<file path="src/rtl/axis_rr_arbiter_if.sv">
// Handshake bundle between one crossbar output port and its arbiter.
// The crossbar side drives per-source valid/last and the downstream ready;
// the arbiter side returns the one-hot grant, its index and the timeout pulse.
interface axis_rr_arbiter_if #(
    parameter int NUM_REQUEST = 4
);
    localparam int IDX_W = $clog2(NUM_REQUEST);

    logic [NUM_REQUEST-1:0] request_i;
    logic [NUM_REQUEST-1:0] s_last_i;
    logic                   m_ready_i;
    logic [NUM_REQUEST-1:0] grant_o;
    logic [IDX_W-1:0]       grant_idx_o;
    logic                   grant_valid_o;
    logic                   timeout_o;

    // Crossbar / source side of the port.
    modport master (
        output request_i,
        output s_last_i,
        output m_ready_i,
        input  grant_o,
        input  grant_idx_o,
        input  grant_valid_o,
        input  timeout_o
    );

    // Arbiter side of the port.
    modport slave (
        input  request_i,
        input  s_last_i,
        input  m_ready_i,
        output grant_o,
        output grant_idx_o,
        output grant_valid_o,
        output timeout_o
    );
endinterface

</file>
<file path="src/rtl/axis_rr_arbiter.sv">
// Packet-aware round-robin arbiter for one stream crossbar output port.
// A grant is held for a whole packet (until the granted source hands over a
// beat carrying tlast); priority then rotates to the source after the one
// just served. An optional beat limit force-releases runaway packets.
// Re-arbitration happens in the release cycle, so packets go back-to-back.
module axis_rr_arbiter #(
    parameter int NUM_REQUEST = 4,
    parameter int MAX_BEATS   = 256
) (
    input  logic             clk,
    input  logic             rst_n,
    axis_rr_arbiter_if.slave bus
);
    localparam int IDX_W = $clog2(NUM_REQUEST);
    localparam int CNT_W = (MAX_BEATS > 0) ? $clog2(MAX_BEATS + 1) : 1;

    // Highest source index, used for the modulo-N wrap of the pointer.
    localparam logic [IDX_W-1:0] LAST_IDX = IDX_W'(NUM_REQUEST - 1);
    // Counter value seen on the handshake that completes the limit beat.
    localparam logic [CNT_W-1:0] LIMIT_M1 = (MAX_BEATS > 0) ? CNT_W'(MAX_BEATS - 1) : '0;
    localparam bit               LIMIT_EN = (MAX_BEATS > 0);

    typedef enum logic {
        S_IDLE   = 1'b0,
        S_LOCKED = 1'b1
    } state_t;

    // Advance an index by one, wrapping at NUM_REQUEST (works for any N).
    function automatic logic [IDX_W-1:0] wrap_inc(input logic [IDX_W-1:0] idx);
        return (idx == LAST_IDX) ? '0 : idx + 1'b1;
    endfunction

    // One-hot encode a source index.
    function automatic logic [NUM_REQUEST-1:0] to_onehot(input logic [IDX_W-1:0] idx);
        logic [NUM_REQUEST-1:0] v;
        v      = '0;
        v[idx] = 1'b1;
        return v;
    endfunction

    // Rotating first-set search starting at ptr. Scanning from the farthest
    // offset down to offset 0 lets the nearest requester overwrite the rest.
    // Returns {found, index}.
    function automatic logic [IDX_W:0] rr_search(
        input logic [NUM_REQUEST-1:0] req,
        input logic [IDX_W-1:0]       ptr
    );
        logic [IDX_W:0] res;
        int             k;
        res = '0;
        for (int i = NUM_REQUEST - 1; i >= 0; i--) begin
            k = (int'(ptr) + i) % NUM_REQUEST;
            if (req[k]) begin
                res = {1'b1, IDX_W'(k)};
            end
        end
        return res;
    endfunction

    state_t                 r_state;
    state_t                 w_state_nxt;
    logic [NUM_REQUEST-1:0] r_grant;
    logic [NUM_REQUEST-1:0] w_grant_nxt;
    logic [IDX_W-1:0]       r_grant_idx;
    logic [IDX_W-1:0]       w_grant_idx_nxt;
    logic [IDX_W-1:0]       r_prio_ptr;
    logic [IDX_W-1:0]       w_prio_ptr_nxt;
    logic [CNT_W-1:0]       r_beat_cnt;
    logic [CNT_W-1:0]       w_beat_cnt_nxt;
    logic                   r_timeout;
    logic                   w_timeout_nxt;

    logic                   w_hs;
    logic                   w_last;
    logic                   w_rel_last;
    logic                   w_rel_timeout;
    logic                   w_release;
    logic [IDX_W-1:0]       w_arb_ptr;
    logic                   w_win_vld;
    logic [IDX_W-1:0]       w_win_idx;

    // Qualify the granted source's handshake and the two release causes;
    // non-granted sources' valid/last never reach this logic.
    always_comb begin
        w_hs          = bus.request_i[r_grant_idx] & bus.m_ready_i;
        w_last        = bus.s_last_i[r_grant_idx];
        w_rel_last    = (r_state == S_LOCKED) & w_hs & w_last;
        w_rel_timeout = (r_state == S_LOCKED) & w_hs & LIMIT_EN
                      & (r_beat_cnt == LIMIT_M1) & ~w_last;
        w_release     = w_rel_last | w_rel_timeout;
    end

    // Arbitrate from the pointer as it will be after this cycle, so a
    // release hands over to the next winner without a bubble.
    always_comb begin
        w_arb_ptr              = w_release ? wrap_inc(r_grant_idx) : r_prio_ptr;
        {w_win_vld, w_win_idx} = rr_search(bus.request_i, w_arb_ptr);
    end

    // Next-state and register-input logic for the IDLE/LOCKED machine.
    always_comb begin
        w_state_nxt     = r_state;
        w_grant_nxt     = r_grant;
        w_grant_idx_nxt = r_grant_idx;
        w_prio_ptr_nxt  = r_prio_ptr;
        w_beat_cnt_nxt  = r_beat_cnt;
        w_timeout_nxt   = 1'b0;
        case (r_state)
            S_IDLE: begin
                if (w_win_vld) begin
                    w_state_nxt     = S_LOCKED;
                    w_grant_nxt     = to_onehot(w_win_idx);
                    w_grant_idx_nxt = w_win_idx;
                    w_beat_cnt_nxt  = '0;
                end else begin
                    w_grant_nxt     = '0;
                end
            end
            S_LOCKED: begin
                if (w_release) begin
                    w_prio_ptr_nxt = w_arb_ptr;
                    w_timeout_nxt  = w_rel_timeout;
                    w_beat_cnt_nxt = '0;
                    if (w_win_vld) begin
                        // May re-grant the same source if it is the only requester.
                        w_grant_nxt     = to_onehot(w_win_idx);
                        w_grant_idx_nxt = w_win_idx;
                    end else begin
                        w_state_nxt     = S_IDLE;
                        w_grant_nxt     = '0;
                    end
                end else if (w_hs) begin
                    // tvalid gaps and stalls leave both grant and count untouched.
                    w_beat_cnt_nxt = r_beat_cnt + 1'b1;
                end
            end
            default: begin
                w_state_nxt = S_IDLE;
                w_grant_nxt = '0;
            end
        endcase
    end

    // State register; reset drops any grant and restarts priority at source 0.
    always_ff @(posedge clk) begin
        if (!rst_n) begin
            r_state     <= S_IDLE;
            r_grant     <= '0;
            r_grant_idx <= '0;
            r_prio_ptr  <= '0;
            r_beat_cnt  <= '0;
            r_timeout   <= 1'b0;
        end else begin
            r_state     <= w_state_nxt;
            r_grant     <= w_grant_nxt;
            r_grant_idx <= w_grant_idx_nxt;
            r_prio_ptr  <= w_prio_ptr_nxt;
            r_beat_cnt  <= w_beat_cnt_nxt;
            r_timeout   <= w_timeout_nxt;
        end
    end

    assign bus.grant_o       = r_grant;
    assign bus.grant_idx_o   = r_grant_idx;
    assign bus.grant_valid_o = |r_grant;
    assign bus.timeout_o     = r_timeout;
endmodule
</file>
<file path="src/flat_wrapper.sv">
// flat-port wrapper written by rule: the top's interface ports become plain ports
module axis_rr_arbiter_flat 
#(
    parameter int NUM_REQUEST = 4,
    parameter int MAX_BEATS   = 256
)
  (clk, rst_n, bus_request_i, bus_s_last_i, bus_m_ready_i, bus_grant_o, bus_grant_idx_o, bus_grant_valid_o, bus_timeout_o);
  axis_rr_arbiter_if #(.NUM_REQUEST(NUM_REQUEST)) bus_i ();
  input  logic clk;
  input  logic rst_n;
  input wire logic [$bits(bus_i.request_i)-1:0] bus_request_i;
  input wire logic [$bits(bus_i.s_last_i)-1:0] bus_s_last_i;
  input wire logic [$bits(bus_i.m_ready_i)-1:0] bus_m_ready_i;
  output wire logic [$bits(bus_i.grant_o)-1:0] bus_grant_o;
  output wire logic [$bits(bus_i.grant_idx_o)-1:0] bus_grant_idx_o;
  output wire logic [$bits(bus_i.grant_valid_o)-1:0] bus_grant_valid_o;
  output wire logic [$bits(bus_i.timeout_o)-1:0] bus_timeout_o;
  assign bus_i.request_i = bus_request_i;
  assign bus_i.s_last_i = bus_s_last_i;
  assign bus_i.m_ready_i = bus_m_ready_i;
  assign bus_grant_o = bus_i.grant_o;
  assign bus_grant_idx_o = bus_i.grant_idx_o;
  assign bus_grant_valid_o = bus_i.grant_valid_o;
  assign bus_timeout_o = bus_i.timeout_o;
  axis_rr_arbiter #(.NUM_REQUEST(NUM_REQUEST), .MAX_BEATS(MAX_BEATS)) u_core (.clk(clk), .rst_n(rst_n), .bus(bus_i));
endmodule
</file>
<file path="config.mk">
export PLATFORM = ihp-sg13g2
export DESIGN_NAME = axis_rr_arbiter_flat
export DESIGN_NICKNAME = d
export VERILOG_FILES = /design/src/rtl/axis_rr_arbiter_if.sv /design/src/rtl/axis_rr_arbiter.sv /design/src/flat_wrapper.sv
export SDC_FILE = /design/constraint.sdc
export NUM_CORES = 1
export LEC_CHECK = 0
export ABC_CLOCK_PERIOD_IN_PS = 1400
export BUFFER_PORTS_ARGS = -buffer_cell sg13g2_buf_4
export CORE_AREA = 18 18 93 96
export CTS_CLUSTER_SIZE = 7
export DETAILED_ROUTE_END_ITERATION = 8
export DIE_AREA = 0 0 111 114
export PLACE_DENSITY = 0.64
export REMOVE_ABC_BUFFERS = 1
export SLEW_MARGIN = 40
export SYNTH_ARGS = -nofsm -noshare
export SYNTH_HDL_FRONTEND = slang
export SYNTH_SLANG_ARGS = --single-unit
</file>
<file path="constraint.sdc">
create_clock -name clk -period 1.4 [get_ports clk]
set_input_delay 0.14 -clock clk [delete_from_list [all_inputs] [get_ports clk]]
set_output_delay 0.14 -clock clk [all_outputs]
set_load 0.1 [all_outputs]
</file>
==> flow_summary.toml, run 1 <==
[run_status]
status = "completed"

[cts]
htree_levels = 2
cts_tree = "done"
cts.clk_slew.worst_paths_ns = 0.04
cts_made_buffers = 5
clk_path_buf_depth = 2
cts_sinks = 19
clock_tree.root_cell = "buf_4"
clk_latency_ns = 0.19

[global_routing]
grt_pass1_vias = 1191
grt_overflow = 0
grt_pass1_wl_um = 6883
grt_max_degree = 9
track_usage_pct = 4.887
antenna_found_initial = 0

[final_layout]
finish.net_count = 216
num_antenna_cells = 0
fillCellCount = 343
drive_gt1_share_pct = 21.08
final_cell_mix = "buf_4, tiehi, buf_1, dfrbpq_1, nor2_1"
stdcell_count = 204
layout_commonest_cell = "buf_4"
fin_area_sq_mm = 0.002801
syn2layout_area_growth_pct = 29.42

[worst_setup_path]
critPathMaxFanout = 6
cp-start-kind = "flop"
cp.required_ns = 1.46
timing.critical_path.cells = "nand3b_1 -> or3_1 -> a221oi_1 -> buf_2 -> nor4_2 -> a221oi_1 -> buf_2 -> nand3_1 -> a21oi_2"
rr_startpoint = "u_core.r_beat_cnt[8]"
rr_endpoint = "u_core.bus.grant_idx_o[1]"
end_kind = "flop"
crit_type = "reg2reg"
r2r_cells = 9
reg2reg_slack_ns = 0.008
slowest_delay_ns = 0.18
slowest_stage = "dfrbpq_1"
worstPathArrival_ns = 1.45

[floorplan]
die_width_um = 111
start_util_pct = 38.48
die_area_sq_mm = 0.01265
die_y_um = 114
rows = 20
ios = 19
n_tap_cell = 0
core_area_sq_mm = 0.005625

[logic_synthesis]
ys_ff_latch = 19
ys_seq_area_share_pct = 43.00
syn_area_per_cell_sq_um = 15.35
synth_top_cell_by_area = "dfrbpq_1"
yosysUniqueCellTypes = 37
yosys_warnings = 1
synth_top_area_share_pct = 43.00
synth_area_leaders = "dfrbpq_1, nor2_1, o21ai_1, nand2_1, and2_1"
synth_ff_type = "dfrbpq_1"
synthCells = 141
syn_area_sq_mm = 0.002165

[sta]
slew_violations = 0
min_period_over_period_pct = 99.43
worstMarginPinSlew_ns = 0.2394
finalCriticalPeriod_ns = 1.392
slew_headroom_pct = 90.45
hold_viol = 0
setup_viol = 0
fmax_mhz = 718.4
clock_skew_ns = 0.004127
rsz0062_at_grt = "yes"
drv_fanout = 0

[place]
placed_cell_area_sq_mm = 0.002669
gp_congestion = 0.4431
io_buffers = 18
detailed_place_hpwl_um = 3244
placed_cells = 195

[detailed_routing]
dr.first_iter.drc_count = 75
drt_wl_total_um = 4105
drc_errors = 0
first_pass_iters = 4
via_per_inst = 5.642
wl_per_cell_um = 20.12
detail-route-antenna-nets = 0
vias = 1151

[power_and_ir_drop]
ir_worst_vdd_v = 0.003626
power_density_mw_per_mm2 = 441.4
leakage_uw = 0.1878

[worst_hold_path]
hold_class = "in2reg"
hold_start = "rst_n"
holdPathEnd = "u_core.bus.grant_o[3]"
holdPathStages = 3

[run]
maxCapViolations = 0
[how the worst max path moves through the flow]
stage	to	from	slack [ns]	cells after the start
detailed placement	u_core.bus.grant_idx_o[0]	u_core.r_beat_cnt[5]	-0.03	9
floorplan	u_core.r_beat_cnt[5]	u_core.bus.grant_idx_o[1]	-0.49	6
global route	u_core.bus.grant_o[2]	u_core.r_beat_cnt[8]	-0.11	9
global placement	u_core.bus.grant_idx_o[0]	u_core.r_beat_cnt[5]	-0.02	9
finish	u_core.bus.grant_idx_o[1]	u_core.r_beat_cnt[8]	0.008	9
CTS	u_core.bus.grant_idx_o[1]	u_core.r_beat_cnt[5]	0.002	9
[registers in the layout, summed over array words and instances (netlist names)]
signal,count
u_core.bus.grant_idx_o,2
u_core.bus.grant_o,4
u_core.bus.timeout_o,1
u_core.r_beat_cnt,9
u_core.r_prio_ptr,2
u_core.r_state,1
[power breakdown]
| group | internal (uW) | switching, uW | total, uW |
|---|---|---|---|
| logic | 89.3 | 133 | 222 |
| clock network | 133 | 119 | 252 |
| registers | 753 | 9.70 | 762 |
| total | 975 | 261 | 1240 |
[per-layer routing]
| layer | vias up | wire, um | global-route usage [%] |
|---|---|---|---|
| Metal2 | 518 | 2531 | 14.05 |
| Metal4 | 0 | 73 | 0.07915 |
| Metal1 | 611 | - | - |
| Metal3 | 22 | 1501 | 6.568 |
| Metal5 | - | 0 | 0 |
[synthesized netlist by cell type, types with 2 or more instances]
cell type / n
nor3_1: 5
a221oi_1: 2
inv_1: 7
nand2_1: 9
xor2_1: 3
nor2b_1: 6
nand3_1: 6
or2_1: 2
mux2_1: 3
a21oi_1: 6
nand3b_1: 2
o21ai_1: 13
and2_1: 7
nand4_1: 3
xnor2_1: 4
nor2_1: 18
a22oi_1: 3
a21o_1: 2
dfrbpq_1: 19
nand2b_1: 4
[critical path, delay by kind of cell (launching register included)]
kind	cells	cell delay (ns)
AO/OA/AOI/OAI	3	0.33
buffers and inverters	2	0.30
AND/OR/NAND/NOR	4	0.46
flip-flops	1	0.18
[through the flow]
stage	util, %	worst slack [ns]	hold slack (ns)	TNS (ns)	power, uW
finish	49.81	0.007953	0.1573	0	1237
global route	49.81	-0.1087	0.1523	-1.243	1286
CTS	49.23	0.002177	0.1531	0	1238
detailed placement	47.45	-0.02815	0.2780	-0.02815	982.7
global placement	47.45	-0.02159	0.2709	-0.02159	980.2
floorplan	-	-0.4925	0.2338	-6.978	908.6
[cell families (layout without fill, tap and decap cells)]
kind of cell	count (synthesis)	count (layout)	share of synthesized area (%)
other	1	19	0.3353
XOR/XNOR	7	7	4.694
buffers and inverters	12	57	4.610
flip-flops	19	19	43.00
multiplexers	5	5	5.197
AO/OA/AOI/OAI	27	27	12.65
AND/OR/NAND/NOR	70	70	29.51
[repair_timing]
action                                  in CTS  in global routing
hold buffers                                 0                  0
endpoints found under the setup margin       2                 15
pin swaps                                    0                 11
gates resized for setup                      4                  7
endpoints found under the hold margin        0                  0
setup buffers                                1                  2
[cell type report]
cell class	count	area, sq um	share of cell area (%)
tie cells	19	137.9	4.922
inverters	8	45.36	1.619
flip-flops and latches	19	934.4	33.35
multi-input cells	109	1143	40.80
clock inverters	1	5.443	0.1943
clock buffers	5	72.58	2.591
repair buffers	43	462.7	16.52
Power figures use the tool's default switching activity.
==> run 2, diff against run 1 <==
--- a/config.mk
+++ b/config.mk
@@ -7,11 +7,11 @@
 export LEC_CHECK = 0
 export ABC_CLOCK_PERIOD_IN_PS = 1400
 export BUFFER_PORTS_ARGS = -buffer_cell sg13g2_buf_4
-export CORE_AREA = 18 18 93 96
+export CORE_AREA = 18 18 113 116
 export CTS_CLUSTER_SIZE = 7
 export DETAILED_ROUTE_END_ITERATION = 8
-export DIE_AREA = 0 0 111 114
-export PLACE_DENSITY = 0.64
+export DIE_AREA = 0 0 131 134
+export PLACE_DENSITY = 0.45
 export REMOVE_ABC_BUFFERS = 1
 export SLEW_MARGIN = 40
 export SYNTH_ARGS = -nofsm -noshare
==> flow_summary.toml, run 2 (synthesis gave the netlist of run 1 again) <==
[worst_setup_path]
end_kind = "flop"
slowest_delay_ns = 0.18
crit_buf_inv = 2
critPathTopFamily = "simple AND/OR/NAND/NOR gates"
cpMostUsedCell = "a221oi_1"
worstPathArrival_ns = 1.43
timing.critical_path.cells = "nand3b_1 -> or3_1 -> a221oi_1 -> buf_4 -> nor4_2 -> a221oi_1 -> buf_2 -> nand3_1 -> o21ai_1"
slowest_stage = "dfrbpq_1"
cp-start-kind = "flop"
crit_type = "reg2reg"
critPathMaxFanout = 8
cp.required_ns = 1.46

[cts]
htree_levels = 2
clk_path_buf_depth = 2
cts.clk_slew.worst_paths_ns = 0.04
cts_tree = "done"
cts_hold_buffers = 0
clk_latency_ns = 0.19
cts_made_buffers = 5
clock_tree.root_cell = "buf_4"
cts_sinks = 19

[final_layout]
seqCellArea_sq_um = 932.6
final_cell_mix = "buf_4, buf_1, tiehi, dfrbpq_1, o21ai_1"
drive_gt1_share_pct = 23.19
layout_commonest_cell = "buf_4"
num_antenna_cells = 0
syn2layout_area_growth_pct = 32.27
fillCellCount = 615
finish.net_count = 219
post-route-util_pct = 32.04
multi_input_area_sq_mm = 0.001179
largest_reg_flops = 9
largest-register = "u_core.r_beat_cnt"

[sta]
slew_headroom_pct = 91.61
worstMarginPinSlew_ns = 0.2103
setup_viol = 0
slew_violations = 0
fmax_mhz = 730.2
fin_setup_tns_ns = 0
finalCriticalPeriod_ns = 1.369
hold_viol = 0
drv_fanout = 0
rsz0062_at_grt = "yes"
clock_skew_ns = 0.002849
min_period_over_period_pct = 97.82

[floorplan]
ios = 19
n_tap_cell = 0
die_width_um = 131
rows = 25
start_util_pct = 24.22
core_area_sq_mm = 0.008936
die_y_um = 134
die_area_sq_mm = 0.01755

[power_and_ir_drop]
combPwrFrac_pct = 18.1
p_seq_share_pct = 61.2
power_density_mw_per_mm2 = 434.4
leakage_uw = 0.3891
switching_share_pct = 21.49
ir_worst_vdd_v = 0.002814
switchingPower_uw = 267.3
internal-power_uw = 976.1
p_clk_share_pct = 20.6

[global_routing]
grt_pass1_vias = 1133
grt_overflow = 0
track_usage_pct = 3.578
antenna_found_initial = 0
grt_max_degree = 9
grt_pass1_wl_um = 7020

[detailed_routing]
vias = 1086
detail-route-antenna-nets = 0
dr.first_iter.drc_count = 79
drt_wl_total_um = 4272
first_pass_iters = 4
via_per_inst = 5.246
drc_errors = 0
wl_per_cell_um = 20.64

[place]
io_buffers = 18
gp_congestion = 0.4778
detailed_place_hpwl_um = 3438

[run]
maxCapViolations = 0

[worst_hold_path]
hold_class = "in2reg"

[run_status]
status = "completed"
## run 2: cell count changes in the layout (fill, tap and decap cells not counted), sizes merged
cell  before  now
buf       48   51
## run 2: repair_timing
item                       4_1_cts  5_1_grt
pin swaps                        2       15
setup buffers                    1        1
setup endpoints to repair        4       15
gates resized for setup          2       15
## run 2: cell type report
type,instances,share of cell area (%)
Sequential cell,19,32.57
Timing Repair Buffer,46,17.11
Clock buffer,5,2.535
Inverter,8,1.584
Tie cell,19,4.816
Multi-Input combinational cell,109,41.19
Clock inverter,1,0.1901
## run 2: power by group through the flow
stage               Combinational, uW  Clock, uW  Sequential [uW]
detailed placement                218          0              770
CTS                               220        269              761
floorplan                         105          0              804
global placement                  218          0              770
global route                      246        292              762
finish                            225        257              762
## run 2: metal layers
metal	wire (um)	vias to the layer above	GRT usage (%)
Metal4	33	0	0
Metal3	1583	13	4.835
Metal2	2655	452	10.28
Metal1	-	621	-
Metal5	0	-	0
## run 2: path summary, 6_finish.rpt
| check | startpoint | endpoint | slack, ns | cells after the start |
|---|---|---|---|---|
| hold reg to reg | u_core.r_beat_cnt[8] | u_core.r_beat_cnt[8] | 0.30 | 2 |
| hold / removal | rst_n | u_core.bus.timeout_o | 0.15 | 2 |
| setup reg to reg | u_core.r_beat_cnt[8] | u_core.bus.grant_o[3] | 0.03 | 9 |
| setup / recovery | u_core.r_beat_cnt[8] | u_core.bus.grant_o[3] | 0.03 | 9 |
## run 2: metrics by stage
stage / std cells / hold WS, ns / cell area, sq um / setup slack, ns / power (uW)
after floorplan: 155 / 0.2338 / 2241 / -0.4925 / 908.6
after global placement: 199 / 0.2660 / 2703 / 0.001863 / 988.0
after detailed placement: 199 / 0.2771 / 2703 / -0.01464 / 987.2
after CTS: 206 / 0.1510 / 2792 / 0.008752 / 1251
after global routing: 207 / 0.1475 / 2863 / -0.1378 / 1300
final: 207 / 0.1546 / 2863 / 0.03057 / 1244
==> run 3, diff against run 2 <==
--- a/config.mk
+++ b/config.mk
@@ -5,13 +5,13 @@
 export SDC_FILE = /design/constraint.sdc
 export NUM_CORES = 1
 export LEC_CHECK = 0
-export ABC_CLOCK_PERIOD_IN_PS = 1400
+export ABC_CLOCK_PERIOD_IN_PS = 1500
 export BUFFER_PORTS_ARGS = -buffer_cell sg13g2_buf_4
 export CORE_AREA = 18 18 113 116
 export CTS_CLUSTER_SIZE = 7
 export DETAILED_ROUTE_END_ITERATION = 8
 export DIE_AREA = 0 0 131 134
-export PLACE_DENSITY = 0.45
+export PLACE_DENSITY = 0.43
 export REMOVE_ABC_BUFFERS = 1
 export SLEW_MARGIN = 40
 export SYNTH_ARGS = -nofsm -noshare
==> constraint.sdc (replaced) <==
create_clock -name clk -period 1.5 [get_ports clk]
set_input_delay 0.15 -clock clk [delete_from_list [all_inputs] [get_ports clk]]
set_output_delay 0.15 -clock clk [all_outputs]
set_load 0.1 [all_outputs]
==> flow_summary.toml, run 3 (synthesis gave the netlist of run 1 again) <==
[run_status]
status = "completed"

[global_routing]
grt_max_degree = 9
track_usage_pct = 3.561
grt_pass1_vias = 1135
antenna_found_initial = 0
grt_pass1_wl_um = 6904
grt_overflow = 0

[detailed_routing]
drt_wl_total_um = 4248
via_per_inst = 5.397
vias = 1074
wl_metal3_um = 1975
drc_errors = 0
detail-route-antenna-nets = 0
wl_metal2_um = 2272
wl_metal4_um = 0
first_pass_iters = 4
wl_per_cell_um = 21.35
dr.first_iter.drc_count = 55

[cts]
cts_tree = "done"
cts_made_buffers = 5
cts.clk_slew.worst_paths_ns = 0.04
cts_sinks = 19
cts_hold_buffers = 0
clock_tree.root_cell = "buf_4"
clk_latency_ns = 0.19
clk_path_buf_depth = 2
htree_levels = 2

[sta]
rsz0062_at_grt = "yes"
clock_skew_ns = 0.007597
min_period_over_period_pct = 95.18
worstMarginPinSlew_ns = 0.2538
fin_setup_tns_ns = 0
setup_viol = 0
hold_viol = 0
drv_fanout = 0
finalCriticalPeriod_ns = 1.428
fmax_mhz = 700.4
slew_violations = 0
slew_headroom_pct = 89.88

[worst_setup_path]
cp.required_ns = 1.56
end_kind = "flop"
critPathMaxFanout = 6
crit_type = "reg2reg"
worstPathArrival_ns = 1.49
cp-start-kind = "flop"

[power_and_ir_drop]
p_seq_share_pct = 61.2
power_density_mw_per_mm2 = 422.3
switching_share_pct = 21.79
internal-power_uw = 907.5
leakage_uw = 0.3944
combPwrFrac_pct = 17.6
switchingPower_uw = 253.0
ir_worst_vdd_v = 0.006559
p_clk_share_pct = 21.2

[final_layout]
finish.net_count = 211
layout_commonest_cell = "buf_4"
largest-register = "u_core.r_beat_cnt"
largest_reg_flops = 9
syn2layout_area_growth_pct = 26.99
fillCellCount = 619
fin_area_sq_mm = 0.002749
drive_gt1_share_pct = 19.10
post-route-util_pct = 30.76
final_cell_mix = "buf_4, tiehi, nor2_1, dfrbpq_1, buf_1"
stdcell_count = 199
multi_input_area_sq_mm = 0.001130
seqCellArea_sq_um = 936.2
num_antenna_cells = 0

[place]
detailed_place_hpwl_um = 3471
io_buffers = 18
placed_cell_area_sq_mm = 0.002647
placed_cells = 191
gp_congestion = 0.4946

[floorplan]
die_y_um = 134
core_area_sq_mm = 0.008936
die_area_sq_mm = 0.01755
ios = 19
rows = 25
die_width_um = 131
n_tap_cell = 0
start_util_pct = 24.22

[run]
maxCapViolations = 0

[worst_hold_path]
hold_class = "in2reg"
run 3: cell count changes in the layout (fill, tap and decap cells not counted), sizes merged:
cell,delta
buf,-8
run 3: metal layers:
layer,part of all wire [%],GRT usage (%)
Metal2,53,8.515
Metal3,46,6.054
Metal4,0,0
Metal5,0,0
run 3: final timing paths:
kind,from,end,cells past startpoint,slack [ns]
hold / removal,rst_n,u_core.bus.grant_o[1],3,0.16
setup reg to reg,u_core.r_beat_cnt[6],u_core.bus.grant_o[1],9,0.07
hold reg to reg,u_core.r_beat_cnt[8],u_core.r_beat_cnt[8],2,0.28
setup / recovery,u_core.r_beat_cnt[6],u_core.bus.grant_o[1],9,0.07
run 3: worst max-delay path, cell delays in order (launching register included):
cell	delay, ns
dfrbpq_1	0.21
nand3b_1	0.14
or3_1	0.18
a221oi_1	0.14
buf_2	0.14
buf_1	0.10
nor2_1	0.05
a21o_2	0.16
a21o_1	0.12
o21ai_1	0.07
run 3: stage by stage:
stage | setup WS (ns) | power (uW) | hold WS [ns]
after detailed placement | 0.04827 | 920.5 | 0.2680
after floorplan | -0.3925 | 848.1 | 0.2438
after global routing | -0.06649 | 1211 | 0.1608
after CTS | 0.03959 | 1171 | 0.1562
after global placement | 0.03539 | 921.6 | 0.2678
final | 0.07225 | 1161 | 0.1618
run 3: area by class of cell:
class                           instances  area share [%]
Clock inverter                          1          0.1980
Clock buffer                            5           2.640
Tie cell                               19           5.016
Sequential cell                        19           34.06
Multi-Input combinational cell        109           41.12
Timing Repair Buffer                   38           15.31
Inverter                                8           1.650
run 3: repair_timing:
item,CTS,global route
setup endpoints to repair,0,6
resized for setup,0,4
setup buffers,0,2
run 3: power groups by stage:
stage	logic (uW)	clock network, uW	registers, uW
floorplan	98.0	0	750
global placement	203	0	719
detailed placement	202	0	719
CTS	203	259	710
global route	223	277	711
finish	204	246	711
